File: src/rtl/umi_reg_dev_pkg.sv
// Shared UMI definitions: opcodes, command field positions, error code and
// the response holding FSM state type.
package umi_reg_dev_pkg;

    localparam logic [4:0] UMI_REQ_READ   = 5'h01;
    localparam logic [4:0] UMI_RESP_READ  = 5'h02;
    localparam logic [4:0] UMI_REQ_WRITE  = 5'h03;
    localparam logic [4:0] UMI_RESP_WRITE = 5'h04;
    localparam logic [4:0] UMI_REQ_POSTED = 5'h05;

    localparam int UMI_OPCODE_LSB = 0;
    localparam int UMI_OPCODE_W   = 5;
    localparam int UMI_SIZE_LSB   = 5;
    localparam int UMI_SIZE_W     = 3;
    localparam int UMI_LEN_LSB    = 8;
    localparam int UMI_LEN_W      = 8;
    localparam int UMI_ERR_LSB    = 25;
    localparam int UMI_ERR_W      = 2;

    localparam logic [2:0] UMI_SIZE_WORD  = 3'd2;
    localparam logic [1:0] UMI_ERR_DEVERR = 2'b10;

    typedef enum logic {
        RESP_IDLE = 1'b0,
        RESP_PEND = 1'b1
    } resp_state_e;

endpackage

File: src/rtl/umi_reg_dev_resp.sv
// Single-entry UMI response holding register. A load replaces the held
// response; without a load, a drained response empties the stage.
module umi_reg_dev_resp #(
    parameter int CW = 32,
    parameter int AW = 64,
    parameter int DW = 32
) (
    input  logic          clk,
    input  logic          nreset,
    input  logic          load,
    input  logic [CW-1:0] load_cmd,
    input  logic [AW-1:0] load_dstaddr,
    input  logic [AW-1:0] load_srcaddr,
    input  logic [DW-1:0] load_data,
    output logic          resp_valid,
    input  logic          resp_ready,
    output logic [CW-1:0] resp_cmd,
    output logic [AW-1:0] resp_dstaddr,
    output logic [AW-1:0] resp_srcaddr,
    output logic [DW-1:0] resp_data
);
    import umi_reg_dev_pkg::*;

    resp_state_e state;

    // The parent only loads when the stage is empty or draining this cycle.
    always_ff @(posedge clk or negedge nreset) begin
        if (!nreset) begin
            state        <= RESP_IDLE;
            resp_valid   <= 1'b0;
            resp_cmd     <= '0;
            resp_dstaddr <= '0;
            resp_srcaddr <= '0;
            resp_data    <= '0;
        end else begin
            if (load) begin
                state        <= RESP_PEND;
                resp_valid   <= 1'b1;
                resp_cmd     <= load_cmd;
                resp_dstaddr <= load_dstaddr;
                resp_srcaddr <= load_srcaddr;
                resp_data    <= load_data;
            end else if (state == RESP_PEND && resp_ready) begin
                state      <= RESP_IDLE;
                resp_valid <= 1'b0;
            end
        end
    end

endmodule

File: src/rtl/umi_reg_dev.sv
// UMI register device: NREG 32-bit registers reachable through UMI
// read/write/posted requests, with a one-deep response stage.
module umi_reg_dev #(
    parameter int CW   = 32,
    parameter int AW   = 64,
    parameter int DW   = 32,
    parameter int NREG = 16
) (
    input  logic               clk,
    input  logic               nreset,
    input  logic               udev_req_valid,
    output logic               udev_req_ready,
    input  logic [CW-1:0]      udev_req_cmd,
    input  logic [AW-1:0]      udev_req_dstaddr,
    input  logic [AW-1:0]      udev_req_srcaddr,
    input  logic [DW-1:0]      udev_req_data,
    output logic               udev_resp_valid,
    input  logic               udev_resp_ready,
    output logic [CW-1:0]      udev_resp_cmd,
    output logic [AW-1:0]      udev_resp_dstaddr,
    output logic [AW-1:0]      udev_resp_srcaddr,
    output logic [DW-1:0]      udev_resp_data,
    output logic [NREG*32-1:0] reg_q,
    output logic [NREG-1:0]    reg_wr,
    output logic [15:0]        err_count
);
    import umi_reg_dev_pkg::*;

    localparam int LW = $clog2(NREG);

    logic                    accept;
    logic                    is_read;
    logic                    is_write;
    logic                    is_posted;
    logic                    addr_ok;
    logic                    bad;
    logic                    load;
    logic [UMI_OPCODE_W-1:0] opcode;
    logic [LW-1:0]           idx;
    logic [31:0]             rd_word;
    logic [CW-1:0]           rsp_cmd;
    logic [DW-1:0]           rsp_data;
    logic                    unused_bits;

    assign udev_req_ready = !udev_resp_valid || udev_resp_ready;
    assign accept         = udev_req_valid && udev_req_ready;

    assign opcode    = udev_req_cmd[UMI_OPCODE_LSB +: UMI_OPCODE_W];
    assign is_read   = (opcode == UMI_REQ_READ);
    assign is_write  = (opcode == UMI_REQ_WRITE);
    assign is_posted = (opcode == UMI_REQ_POSTED);

    // Only aligned single-word accesses that land inside the register window.
    assign idx     = udev_req_dstaddr[LW+1:2];
    assign addr_ok = (udev_req_dstaddr[1:0] == 2'b00)
                  && ((udev_req_dstaddr >> (LW + 2)) == '0)
                  && (udev_req_cmd[UMI_SIZE_LSB +: UMI_SIZE_W] == UMI_SIZE_WORD)
                  && (udev_req_cmd[UMI_LEN_LSB +: UMI_LEN_W] == '0);

    assign bad     = !(is_read || is_write || is_posted) || !addr_ok;
    assign load    = accept && (is_read || is_write);
    assign rd_word = reg_q[{idx, 5'b0} +: 32];

    assign unused_bits = ^{udev_req_cmd, udev_req_data};

    always_comb begin
        rsp_cmd = '0;
        rsp_cmd[UMI_OPCODE_LSB +: UMI_OPCODE_W] = is_read ? UMI_RESP_READ : UMI_RESP_WRITE;
        rsp_cmd[UMI_SIZE_LSB +: UMI_SIZE_W] = udev_req_cmd[UMI_SIZE_LSB +: UMI_SIZE_W];
        rsp_cmd[UMI_LEN_LSB +: UMI_LEN_W]   = udev_req_cmd[UMI_LEN_LSB +: UMI_LEN_W];
        if (!addr_ok) begin
            rsp_cmd[UMI_ERR_LSB +: UMI_ERR_W] = UMI_ERR_DEVERR;
        end
        rsp_data = '0;
        if (is_read && addr_ok) begin
            rsp_data[31:0] = rd_word;
        end
    end

    always_ff @(posedge clk or negedge nreset) begin
        if (!nreset) begin
            reg_q     <= '0;
            reg_wr    <= '0;
            err_count <= '0;
        end else begin
            reg_wr <= '0;
            if (accept && (is_write || is_posted) && addr_ok) begin
                reg_q[{idx, 5'b0} +: 32] <= udev_req_data[31:0];
                reg_wr[idx]              <= 1'b1;
            end
            if (accept && bad && err_count != 16'hFFFF) begin
                err_count <= err_count + 16'd1;
            end
        end
    end

    umi_reg_dev_resp #(
        .CW (CW),
        .AW (AW),
        .DW (DW)
    ) u_resp (
        .clk          (clk),
        .nreset       (nreset),
        .load         (load),
        .load_cmd     (rsp_cmd),
        .load_dstaddr (udev_req_srcaddr),
        .load_srcaddr (udev_req_dstaddr),
        .load_data    (rsp_data),
        .resp_valid   (udev_resp_valid),
        .resp_ready   (udev_resp_ready),
        .resp_cmd     (udev_resp_cmd),
        .resp_dstaddr (udev_resp_dstaddr),
        .resp_srcaddr (udev_resp_srcaddr),
        .resp_data    (udev_resp_data)
    );

endmodule

File: config.mk
export PLATFORM = ihp-sg13g2
export DESIGN_NAME = umi_reg_dev
export DESIGN_NICKNAME = d
export VERILOG_FILES = /design/src/rtl/umi_reg_dev_pkg.sv /design/src/rtl/umi_reg_dev_resp.sv /design/src/rtl/umi_reg_dev.sv
export SDC_FILE = /design/constraint.sdc
export NUM_CORES = 1
export LEC_CHECK = 0
export ABC_AREA = 1
export BUFFER_PORTS_ARGS = -buffer_cell sg13g2_buf_4
export CAP_MARGIN = 40
export CORE_UTILIZATION = 39
export DETAILED_ROUTE_END_ITERATION = 12
export SYNTH_ARGS = -nofsm -noshare
export SYNTH_HDL_FRONTEND = slang
export SYNTH_SLANG_ARGS = --single-unit
File: constraint.sdc
create_clock -name clk -period 3.68 [get_ports clk]
set_input_delay 0.184 -clock clk [delete_from_list [all_inputs] [get_ports clk]]
set_output_delay 0.184 -clock clk [all_outputs]
set_load 0.05 [all_outputs]
==> flow_summary.toml, run 1 <==
[cts]
clkSinkCount = 719
insertion_delay_ps = 350
hold_buffer_count_at_cts = 170
clock_pin_transition_on_the_worst_setup_and_hold_timing_paths_ps = 20
tritoncts = "done"
post_cts.repair.setup_buffers = 0
cts.path.max_buffers = 3
resized_cells_post_cts = 0
cts-root-buf = "buf_16"
cts_buffers = 107
htree_num_levels = 4

[finish]
num_antenna_cells = 0
finalNetCount = 4893
instances_no_fill = 4702
share_of_post_route_cells_with_drive_strength_above_1_pct = 22.4
layout-area-overhead-vs-synth_pct = 37.9
layout.core_utilization_pct = 54.4

[floorplanning]
nWellTaps = 0
die_height_microns = 421
fp.dieW_microns = 421
row_count = 101
initial_core_utilization_pct = 39.5
floorplan.die_area_sq_mm = 0.177
io-pin-count = 934
floorplan.core_area_sq_mm = 0.147

[place]
dpl_worst_slack_ps = 801
dp_hpwl_mm = 185
gpl.final_weighted_congestion = 0.608
place.port_buffers = 899
numPlacedInstances = 4417

[timing]
skew_ps = 16.0
timing.final.ws_setup_ps = 671
final_cycle_share_pct = 81.8
fmaxAchievable_mhz = 332
finalCriticalPeriod_ps = 3010
timing.slew.headroom_pct = 71.2
max_slew.worst_pin.slew_ps = 723
rsz_0062_raised_after_global_routing = "no"
finalHoldViolCount = 0
final.setup.tns_ps = 0
setup_viol_count_final = 0
drv_slew = 0
drv_fanout = 1

[worst_hold_path]
hold_start = "udev_resp_ready"
worst_hold_path.endpoint = "u_resp.state"
hold_class = "in -> reg"
hold-path-cell-count = 3

[critical_path]
critical_path.max_fanout = 8
crit_path_max_incr_delay_ps = 390
critical_path.cell_chain = "dlygate4sd3_1 -> buf_4 -> nor4_1 -> nand4_1 -> nor3_1 -> nand2b_1 -> nor3_1 -> buf_4 -> buf_1 -> inv_1 -> nor2_2 -> nand2_1 -> buf_1 -> buf_2 -> o21ai_1"
worstReg2RegStart = "u_resp.state"
worstSetupStartpointType = "primary input"
worst_ep_arrival_time_ps = 3220
timing.critical_path.slowest_stage_cell = "dlygate4sd3_1"
setup.worst_path.class = "in -> reg"
rr_endpoint = "u_resp.resp_dstaddr[17]"
r2r_cells = 10
endpoint_class_of_the_critical_path = "flip-flop"
required_ps = 3890
timing.reg2reg.setup_slack_ps = 1290

[logic_synthesis]
number_of_distinct_standard_cells_referenced_by_the_synthesized_netlist = 30
yosys_most_used_dff = "dfrbpq_1"
most_used_standard_cell_by_instance_count_after_synthesis = "nand2_1"
synth.cells.most_frequent = "nand2_1 (786), dfrbpq_1 (719), o21ai_1 (588)"
synth.yosys.seq_area_share_pct = 60.7
post_synth_inst_count = 3349
synthesis.area_sq_mm = 0.0580
post_synth_main_area_contributors = "dfrbpq_1 (61%), nand2_1 (9.8%), o21ai_1 (9.2%)"
ys_ff_latch = 719
syn-mean-instance-area_sq_um = 17.3
count_of_yosys_warnings_during_synthesis = 1
synth_top_area_cell = "dfrbpq_1"
share_of_the_synthesized_area_in_the_top_cell_type_pct = 60.7

[detailed_routing]
avgRoutedWirePerCell_microns = 48.3
post_route_drc = 0
antenna_violating_nets_post_route = 0
detail_route.first_pass.iterations = 5
vias = 31659
wl_mm = 227
detailedRoute.firstIterationViolations = 2727
route.detailed.vias_per_inst = 6.73

[power]
power.leakage_uw = 4.87
post-layout-total-power_uw = 20200
ir_worst_vdd_mv = 12.9
power_per_cell_area_mw_per_mm2 = 253

[flow_run]
cap_viol_max_count = 0

[run_status]
violations = "max-fanout violations"
run_status = "finished with violations"

[global_route]
grt_antenna_before_repair = 1
grt_first_pass_wirelength_mm = 305
number_of_global_route_vias_before_repair = 30897
global_route_usage_over_all_layers_pct = 16.0
gr_overflow_total = 0
grt_start_max_net_pins = 17
## final cells by class
cell class	count	area, sq um
fillers	7767	67000
flip-flops and latches	719	35200
inverters	199	1090
repair buffers	1537	19300
tie cells	18	131
clock inverters	1	5.44
multi-input cells	2115	19100
clock buffers	113	5130
## power breakdown
group,internal [uW],switching (uW)
combinational,785,1440
clock,4460,2420
sequential,11000,162
total,16200,4020
## state kept, by name, indices dropped and copies added (netlist names)
name	count
reg_q	512
u_resp.resp_dstaddr	64
u_resp.resp_srcaddr	64
u_resp.resp_data	32
err_count	16
reg_wr	16
u_resp.resp_cmd	14
u_resp.state	1
## placed cells by master, fill, tap and decap left out, drive strengths merged, types with 76 or more instances in the layout
master,netlist,final
a22oi,115,115
nand3,157,157
mux2,95,95
buf,315,1479
nand2,799,799
inv,199,200
nor2,76,76
dlygate4sd3,0,171
dfrbpq,719,719
o21ai,588,588
a21oi,103,103
## kinds of logic (layout without fill, tap and decap cells)
group,count (synthesis),in the layout,synth area share (%)
other,1,18,0.0125
and+or+nand+nor,1168,1168,15.9
muxes,95,95,2.97
AOI/OAI and AO/OA,844,844,13.9
buffers and inverters,514,1850,6.27
DFF,719,719,60.7
xor gates and xnor gates,8,8,0.200
## critical path, delay by kind of cell
family	cells	cell delay, ps
simple gates	7	1580
compound gates	1	100
buf+inv	7	1330
## stage by stage
step                hold WS, ps  instance area (sq um)
finish                      108                  80000
global placement            281                  72100
detailed placement          284                  72100
floorplan                   281                  58100
CTS                       0.983                  80000
global route               20.2                  80000
## worst max path at each step
stage                               from            to  slack, ps  depth (start not counted)
floorplan                   err_count[0]  err_count[1]       1910                         13
global placement    udev_req_dstaddr[12]    reg_q[456]        830                         14
detailed placement  udev_req_dstaddr[12]    reg_q[449]        800                         14
CTS                 udev_req_dstaddr[12]    reg_q[449]        800                         15
global route        udev_req_dstaddr[13]    reg_q[449]        480                         15
finish              udev_req_dstaddr[13]    reg_q[449]        670                         15
## per-layer routing
layer	vias up	routed length, microns	GRT usage, %
Metal2	15515	105000	37.1
Metal1	14592	-	-
Metal5	-	873	0.104
Metal4	49	14100	1.17
Metal3	1503	107000	26.8
Power figures use the tool's default switching activity.
==> run 2, diff against run 1 <==
ABC_AREA = 0   (was 1)
clock period = 2.8 ns   (was 3.68 ns; I/O delays follow)
==> flow_summary.toml, run 2 <==
[global_route]
grt_antenna_before_repair = 0
grt_start_max_net_pins = 17
global_route_usage_over_all_layers_pct = 13.0
grt_first_pass_wirelength_mm = 252
number_of_global_route_vias_before_repair = 25651
gr_overflow_total = 0

[logic_synthesis]
number_of_distinct_standard_cells_referenced_by_the_synthesized_netlist = 32
synth_top_area_cell = "dfrbpq_1"
synth.cells.most_frequent = "dfrbpq_1 (719), mux2_1 (456), nand2_1 (277)"
synth_comb_area_leader = "multiplexers"
count_of_yosys_warnings_during_synthesis = 1
post_synth_inst_count = 2269
synth_xor_xnor_area_share_pct = 0.351
mux_cell_area_share_after_synthesis_pct = 24.8
area_fraction_in_and_or_nand_and_nor_cells_after_synthesis_pct = 5.76
synth.yosys.seq_area_share_pct = 60.8
most_used_standard_cell_by_instance_count_after_synthesis = "dfrbpq_1"
post_synth_main_area_contributors = "dfrbpq_1 (61%), mux2_1 (14%), mux4_1 (11%)"
synthesis.area_sq_mm = 0.0580
syn-mean-instance-area_sq_um = 25.5
share_of_the_synthesized_area_in_the_top_cell_type_pct = 60.8
synth-compound-area-share_pct = 3.78
ys_ff_latch = 719
yosys_most_used_dff = "dfrbpq_1"

[timing]
finalHoldViolCount = 0
fmaxAchievable_mhz = 394
setup_viol_count_final = 0
max_slew.worst_pin.slew_ps = 549
timing.final.ws_setup_ps = 262
finalCriticalPeriod_ps = 2540
rsz_0062_raised_after_global_routing = "no"
final.setup.tns_ps = 0
skew_ps = 11.6
drv_fanout = 1
final_cycle_share_pct = 90.6
timing.slew.headroom_pct = 78.1
drv_slew = 0

[finish]
registers.top_by_ff_count = "reg_q"
share_of_post_route_cells_with_drive_strength_above_1_pct = 29.5
layout_commonest_cell = "buf_4"
finalNetCount = 3817
final_cell_mix = "buf_4 (913), dfrbpq_1 (719), mux2_1 (456)"
reg.largest.list = "reg_q x512, u_resp.resp_dstaddr x64, u_resp.resp_srcaddr x64"
num_antenna_cells = 0
seq_area_sq_mm = 0.0352
largest_register_ff_count = 512
layout_fillers = 7240
layout-area-overhead-vs-synth_pct = 37.5
layout.cell_area.non_filler_sq_mm = 0.0797
instances_no_fill = 3626
multiInputGateArea_sq_mm = 0.0201

[power]
power_per_cell_area_mw_per_mm2 = 335
power_frac_clock_pct = 33.6
internal-power_uw = 21700
ir_worst_vdd_mv = 8.02
power_switching_uw = 5010
pwr-share-comb_pct = 10.9
power.leakage_uw = 5.00
share_seq_of_total_power_pct = 55.5
netSwitchingFraction_pct = 18.8

[cts]
resized_cells_post_cts = 0
insertion_delay_ps = 350
clkSinkCount = 719
clock_pin_transition_on_the_worst_setup_and_hold_timing_paths_ps = 20
hold_buffer_count_at_cts = 167
htree_num_levels = 4
cts_buffers = 107
tritoncts = "done"
cts.path.max_buffers = 3
post_cts.repair.setup_buffers = 0
cts-root-buf = "buf_16"

[floorplanning]
row_count = 101
nWellTaps = 0
fp.dieW_microns = 421
die_height_microns = 421
initial_core_utilization_pct = 39.4
floorplan.core_area_sq_mm = 0.147
floorplan.die_area_sq_mm = 0.177
io-pin-count = 934

[critical_path]
timing.critical_path.slowest_stage_cell = "nor3_2"
required_ps = 3010
cp.buffers_inverters = 5
cp_top_family = "simple AND/OR/NAND/NOR gates"
crit_path_max_incr_delay_ps = 390
setup.worst_path.class = "in -> reg"
critical_path.max_fanout = 8
timing.critical_path.mode_cell = "buf_1"
worst_ep_arrival_time_ps = 2740
critical_path.cell_chain = "dlygate4sd3_1 -> buf_4 -> nor4_1 -> nand4_1 -> nor3_2 -> buf_1 -> nand3_1 -> buf_2 -> buf_1 -> o21ai_1"
endpoint_class_of_the_critical_path = "flip-flop"
timing.reg2reg.setup_slack_ps = 610
worstSetupStartpointType = "primary input"

[place]
placement.cell_area_sq_mm = 0.0718
gpl.final_weighted_congestion = 0.622
numPlacedInstances = 3345
place.port_buffers = 899
dp_hpwl_mm = 146
dpl_worst_slack_ps = 346

[run_status]
run_status = "finished with violations"
violations = "max-fanout violations"

[detailed_routing]
post_route_drc = 0
detailedRoute.firstIterationViolations = 1464
avgRoutedWirePerCell_microns = 50.4
antenna_violating_nets_post_route = 0
wl_mm = 183
route.detailed.vias_per_inst = 6.71
vias = 24340
detail_route.first_pass.iterations = 7

[flow_run]
cap_viol_max_count = 0

[worst_hold_path]
hold_class = "in -> reg"
-- run 2: cell count changes after synthesis, sizes merged, moves of 51 or more --
cell and change:
mux4 +160, inv -160, nand2 -521, buf -74
nor2 -58, a22oi -112, nand3 -136, o21ai -358
nand4 -51, a21oi -101, mux2 +361
-- run 2: through the flow --
step                      util (%)  hold WS, ps  power (uW)
after floorplan                  -          237       16400
after CTS                     54.2         29.6       26600
final                         54.2          100       26700
after global placement        48.9          276       17600
after detailed placement      48.9          281       17600
after global routing          54.2         51.7       27200
-- run 2: power by group through the flow --
stage	combinational [uW]	clock, uW	sequential [uW]
after floorplan	696	0	15700
after global placement	2680	0	14900
after detailed placement	2690	0	14900
after CTS	2870	8970	14800
after global routing	3000	9330	14800
final	2910	8960	14800
-- run 2: kinds of logic (layout without fill, tap and decap cells) --
logic type | Yosys count | count (layout)
flops | 719 | 719
mux | 616 | 616
simple gates | 400 | 400
buf+inv | 280 | 1620
compound gates | 239 | 239
xor+xnor | 14 | 14
other cells | 1 | 18
-- run 2: metal layers --
| layer | part of all wire (%) | vias up | routed length [microns] | track usage (%) |
|---|---|---|---|---|
| Metal3 | 49 | 536 | 89300 | 22.6 |
| Metal1 | - | 11575 | - | - |
| Metal2 | 49 | 12213 | 89300 | 29.3 |
| Metal4 | 2.3 | 16 | 4220 | 0.483 |
| Metal5 | 0.066 | - | 121 | 0 |
-- run 2: worst paths after layout --
path                                            from                    to  cells after the start
worst max-delay path                udev_req_cmd[15]            reg_q[199]                     10
worst min-delay path                  udev_req_valid         err_count[10]                      4
worst max register to register          u_resp.state             reg_q[72]                      9
worst min register to register  u_resp.resp_data[13]  u_resp.resp_data[13]                      2
max in group asynchronous                     nreset            reg_q[314]                      6
min in group asynchronous                     nreset            reg_q[386]                      2
-- run 2: area by class of cell --
cell class | instances | area share, %
flip-flops and latches | 719 | 44.2
multi-input cells | 1269 | 25.2
tie cells | 18 | 0.164
clock inverters | 1 | 0.00683
clock buffers | 113 | 6.43
inverters | 39 | 0.266
repair buffers | 1467 | 23.7
-- run 2: worst min-delay path, delay by kind of cell --
family                    cells  cell delay, ps
xor gates and xnor gates      1              60
buffers and inverters         1              60
and+or+nand+nor               2             140
==> run 3, diff against run 2 <==
CTS_CLUSTER_SIZE = 7   (was not set)
RECOVER_POWER = 25   (was not set)
==> flow_summary.toml, run 3 (synthesis results as in run 2) <==
[timing]
max_slew.worst_pin.slew_ps = 525
timing.slew.headroom_pct = 79.1
drv_slew = 0
finalHoldViolCount = 0
skew_ps = 10.7
fmaxAchievable_mhz = 391
timing.final.ws_setup_ps = 240
finalCriticalPeriod_ps = 2560
setup_viol_count_final = 0
drv_fanout = 1
final_cycle_share_pct = 91.4
final.setup.tns_ps = 0
rsz_0062_raised_after_global_routing = "no"

[critical_path]
setup.worst_path.class = "in -> reg"
worstSetupStartpointType = "primary input"
critical_path.max_fanout = 8
worst_setup_path_endpoint = "reg_q[199]"
worst_ep_arrival_time_ps = 2770
endpoint_class_of_the_critical_path = "flip-flop"
rr_endpoint = "reg_q[186]"
worstReg2RegStart = "u_resp.state"
timing.reg2reg.setup_slack_ps = 640
crit_path_start = "udev_req_cmd[9]"
r2r_cells = 10
required_ps = 3010

[finish]
layout_commonest_cell = "buf_1"
share_of_post_route_cells_with_drive_strength_above_1_pct = 18.8
num_antenna_cells = 0
registers.top_by_ff_count = "reg_q"
multiInputGateArea_sq_mm = 0.0201
finalNetCount = 3830
reg.largest.list = "reg_q x512, u_resp.resp_dstaddr x64, u_resp.resp_srcaddr x64"
layout-area-overhead-vs-synth_pct = 33.7
largest_register_ff_count = 512
layout_fillers = 7501
final_cell_mix = "buf_1 (761), dfrbpq_1 (719), buf_4 (512)"
seq_area_sq_mm = 0.0352

[global_route]
grt_first_pass_wirelength_mm = 253
global_route.peak_usage_layer = "Metal2"
grt_antenna_before_repair = 0
metal2_capacity_usage_during_global_routing_pct = 29.5
global_route_usage_over_all_layers_pct = 13.0
groute.layer.metal4.usage_pct = 0.414
number_of_global_route_vias_before_repair = 25818
gr_overflow_total = 0
global_routing_metal3_resource_utilization_pct = 22.7
grt_start_max_net_pins = 17

[cts]
cts.path.max_buffers = 3
clkSinkCount = 719
htree_num_levels = 4
clock_pin_transition_on_the_worst_setup_and_hold_timing_paths_ps = 20
insertion_delay_ps = 350
cts_buffers = 120
cts-root-buf = "buf_16"
tritoncts = "done"
resized_cells_post_cts = 0

[floorplanning]
fp.dieW_microns = 421
floorplan.die_area_sq_mm = 0.177
row_count = 101
io-pin-count = 934
nWellTaps = 0
initial_core_utilization_pct = 39.4
die_height_microns = 421
floorplan.core_area_sq_mm = 0.147

[detailed_routing]
antenna_violating_nets_post_route = 0
detail_route.first_pass.iterations = 5
post_route_drc = 0
route.detailed.vias_per_inst = 6.74
detailedRoute.firstIterationViolations = 1481
vias = 24560
wl_mm = 184
avgRoutedWirePerCell_microns = 50.5

[power]
ir_worst_vdd_mv = 11.4
post-layout-total-power_uw = 27400
share_seq_of_total_power_pct = 54.0
pwr-share-comb_pct = 9.6
power_per_cell_area_mw_per_mm2 = 353
internal-power_uw = 22200
power.leakage_uw = 5.04
power_frac_clock_pct = 36.3
netSwitchingFraction_pct = 18.8
power_switching_uw = 5150

[place]
gpl.final_weighted_congestion = 0.622
dp_hpwl_mm = 146
place.port_buffers = 899
dpl_worst_slack_ps = 346

[run_status]
violations = "max-fanout violations"
run_status = "finished with violations"

[worst_hold_path]
hold_class = "in -> reg"

[flow_run]
cap_viol_max_count = 0
==> run 3: power groups by stage <==
stage | registers, uW | clock network (uW) | logic (uW)
6_report | 14800 | 9950 | 2630
3_5_place_dp | 14900 | 0 | 2690
5_1_grt | 14800 | 10300 | 2730
3_3_place_gp | 14900 | 0 | 2680
2_1_floorplan | 15700 | 0 | 696
4_1_cts | 14800 | 9950 | 2870
==> run 3: routing by layer <==
layer   part of all wire [%]  routed length (microns)
Metal2                    48                    89100
Metal5                 0.064                      118
Metal3                    49                    89800
Metal4                   2.6                     4850
==> run 3: layout make-up <==
cell class / instances / share of cell area, %
Clock buffer: 129 / 7.55
Clock inverter: 1 / 0.00937
Inverter: 39 / 0.274
Multi-Input combinational cell: 1269 / 25.9
Sequential cell: 719 / 45.5
Tie cell: 18 / 0.169
Timing Repair Buffer: 1467 / 20.6
==> run 3: how the worst min path moves through the flow <==
stage,start,end,slack [ps],cells past startpoint
after floorplan,nreset,err_count[0],240,0
final,udev_req_valid,err_count[10],90,4
after global routing,udev_req_valid,err_count[10],50,4
after global placement,u_resp.resp_data[0],u_resp.resp_data[0],280,2
after CTS,udev_req_valid,err_count[10],20,4
after detailed placement,u_resp.resp_data[13],u_resp.resp_data[13],280,2
==> run 3: through the flow <==
stage | cells | instance area [sq um] | hold WS [ps] | util, %
after floorplan | 2286 | 58100 | 237 | -
after global placement | 3345 | 71800 | 276 | 48.9
after detailed placement | 3345 | 71800 | 281 | 48.9
after CTS | 3642 | 80400 | 21.3 | 54.7
after global routing | 3642 | 77500 | 52.3 | 52.7
final | 3642 | 77500 | 93.4 | 52.7
==> run 3: critical path, stage by stage <==
cell and delay [ps]:
dlygate4sd3_1 390, buf_4 100, nor4_1 290, nand4_1 330
nor3_2 380, buf_1 240, nand3_1 350, buf_2 240
buf_1 180, o21ai_1 130
==> run 3: repair_timing <==
item | in CTS | in global routing
hold buffers | 167 | 0
endpoints found under the hold margin | 240 | 0
setup buffers | 0 | 0
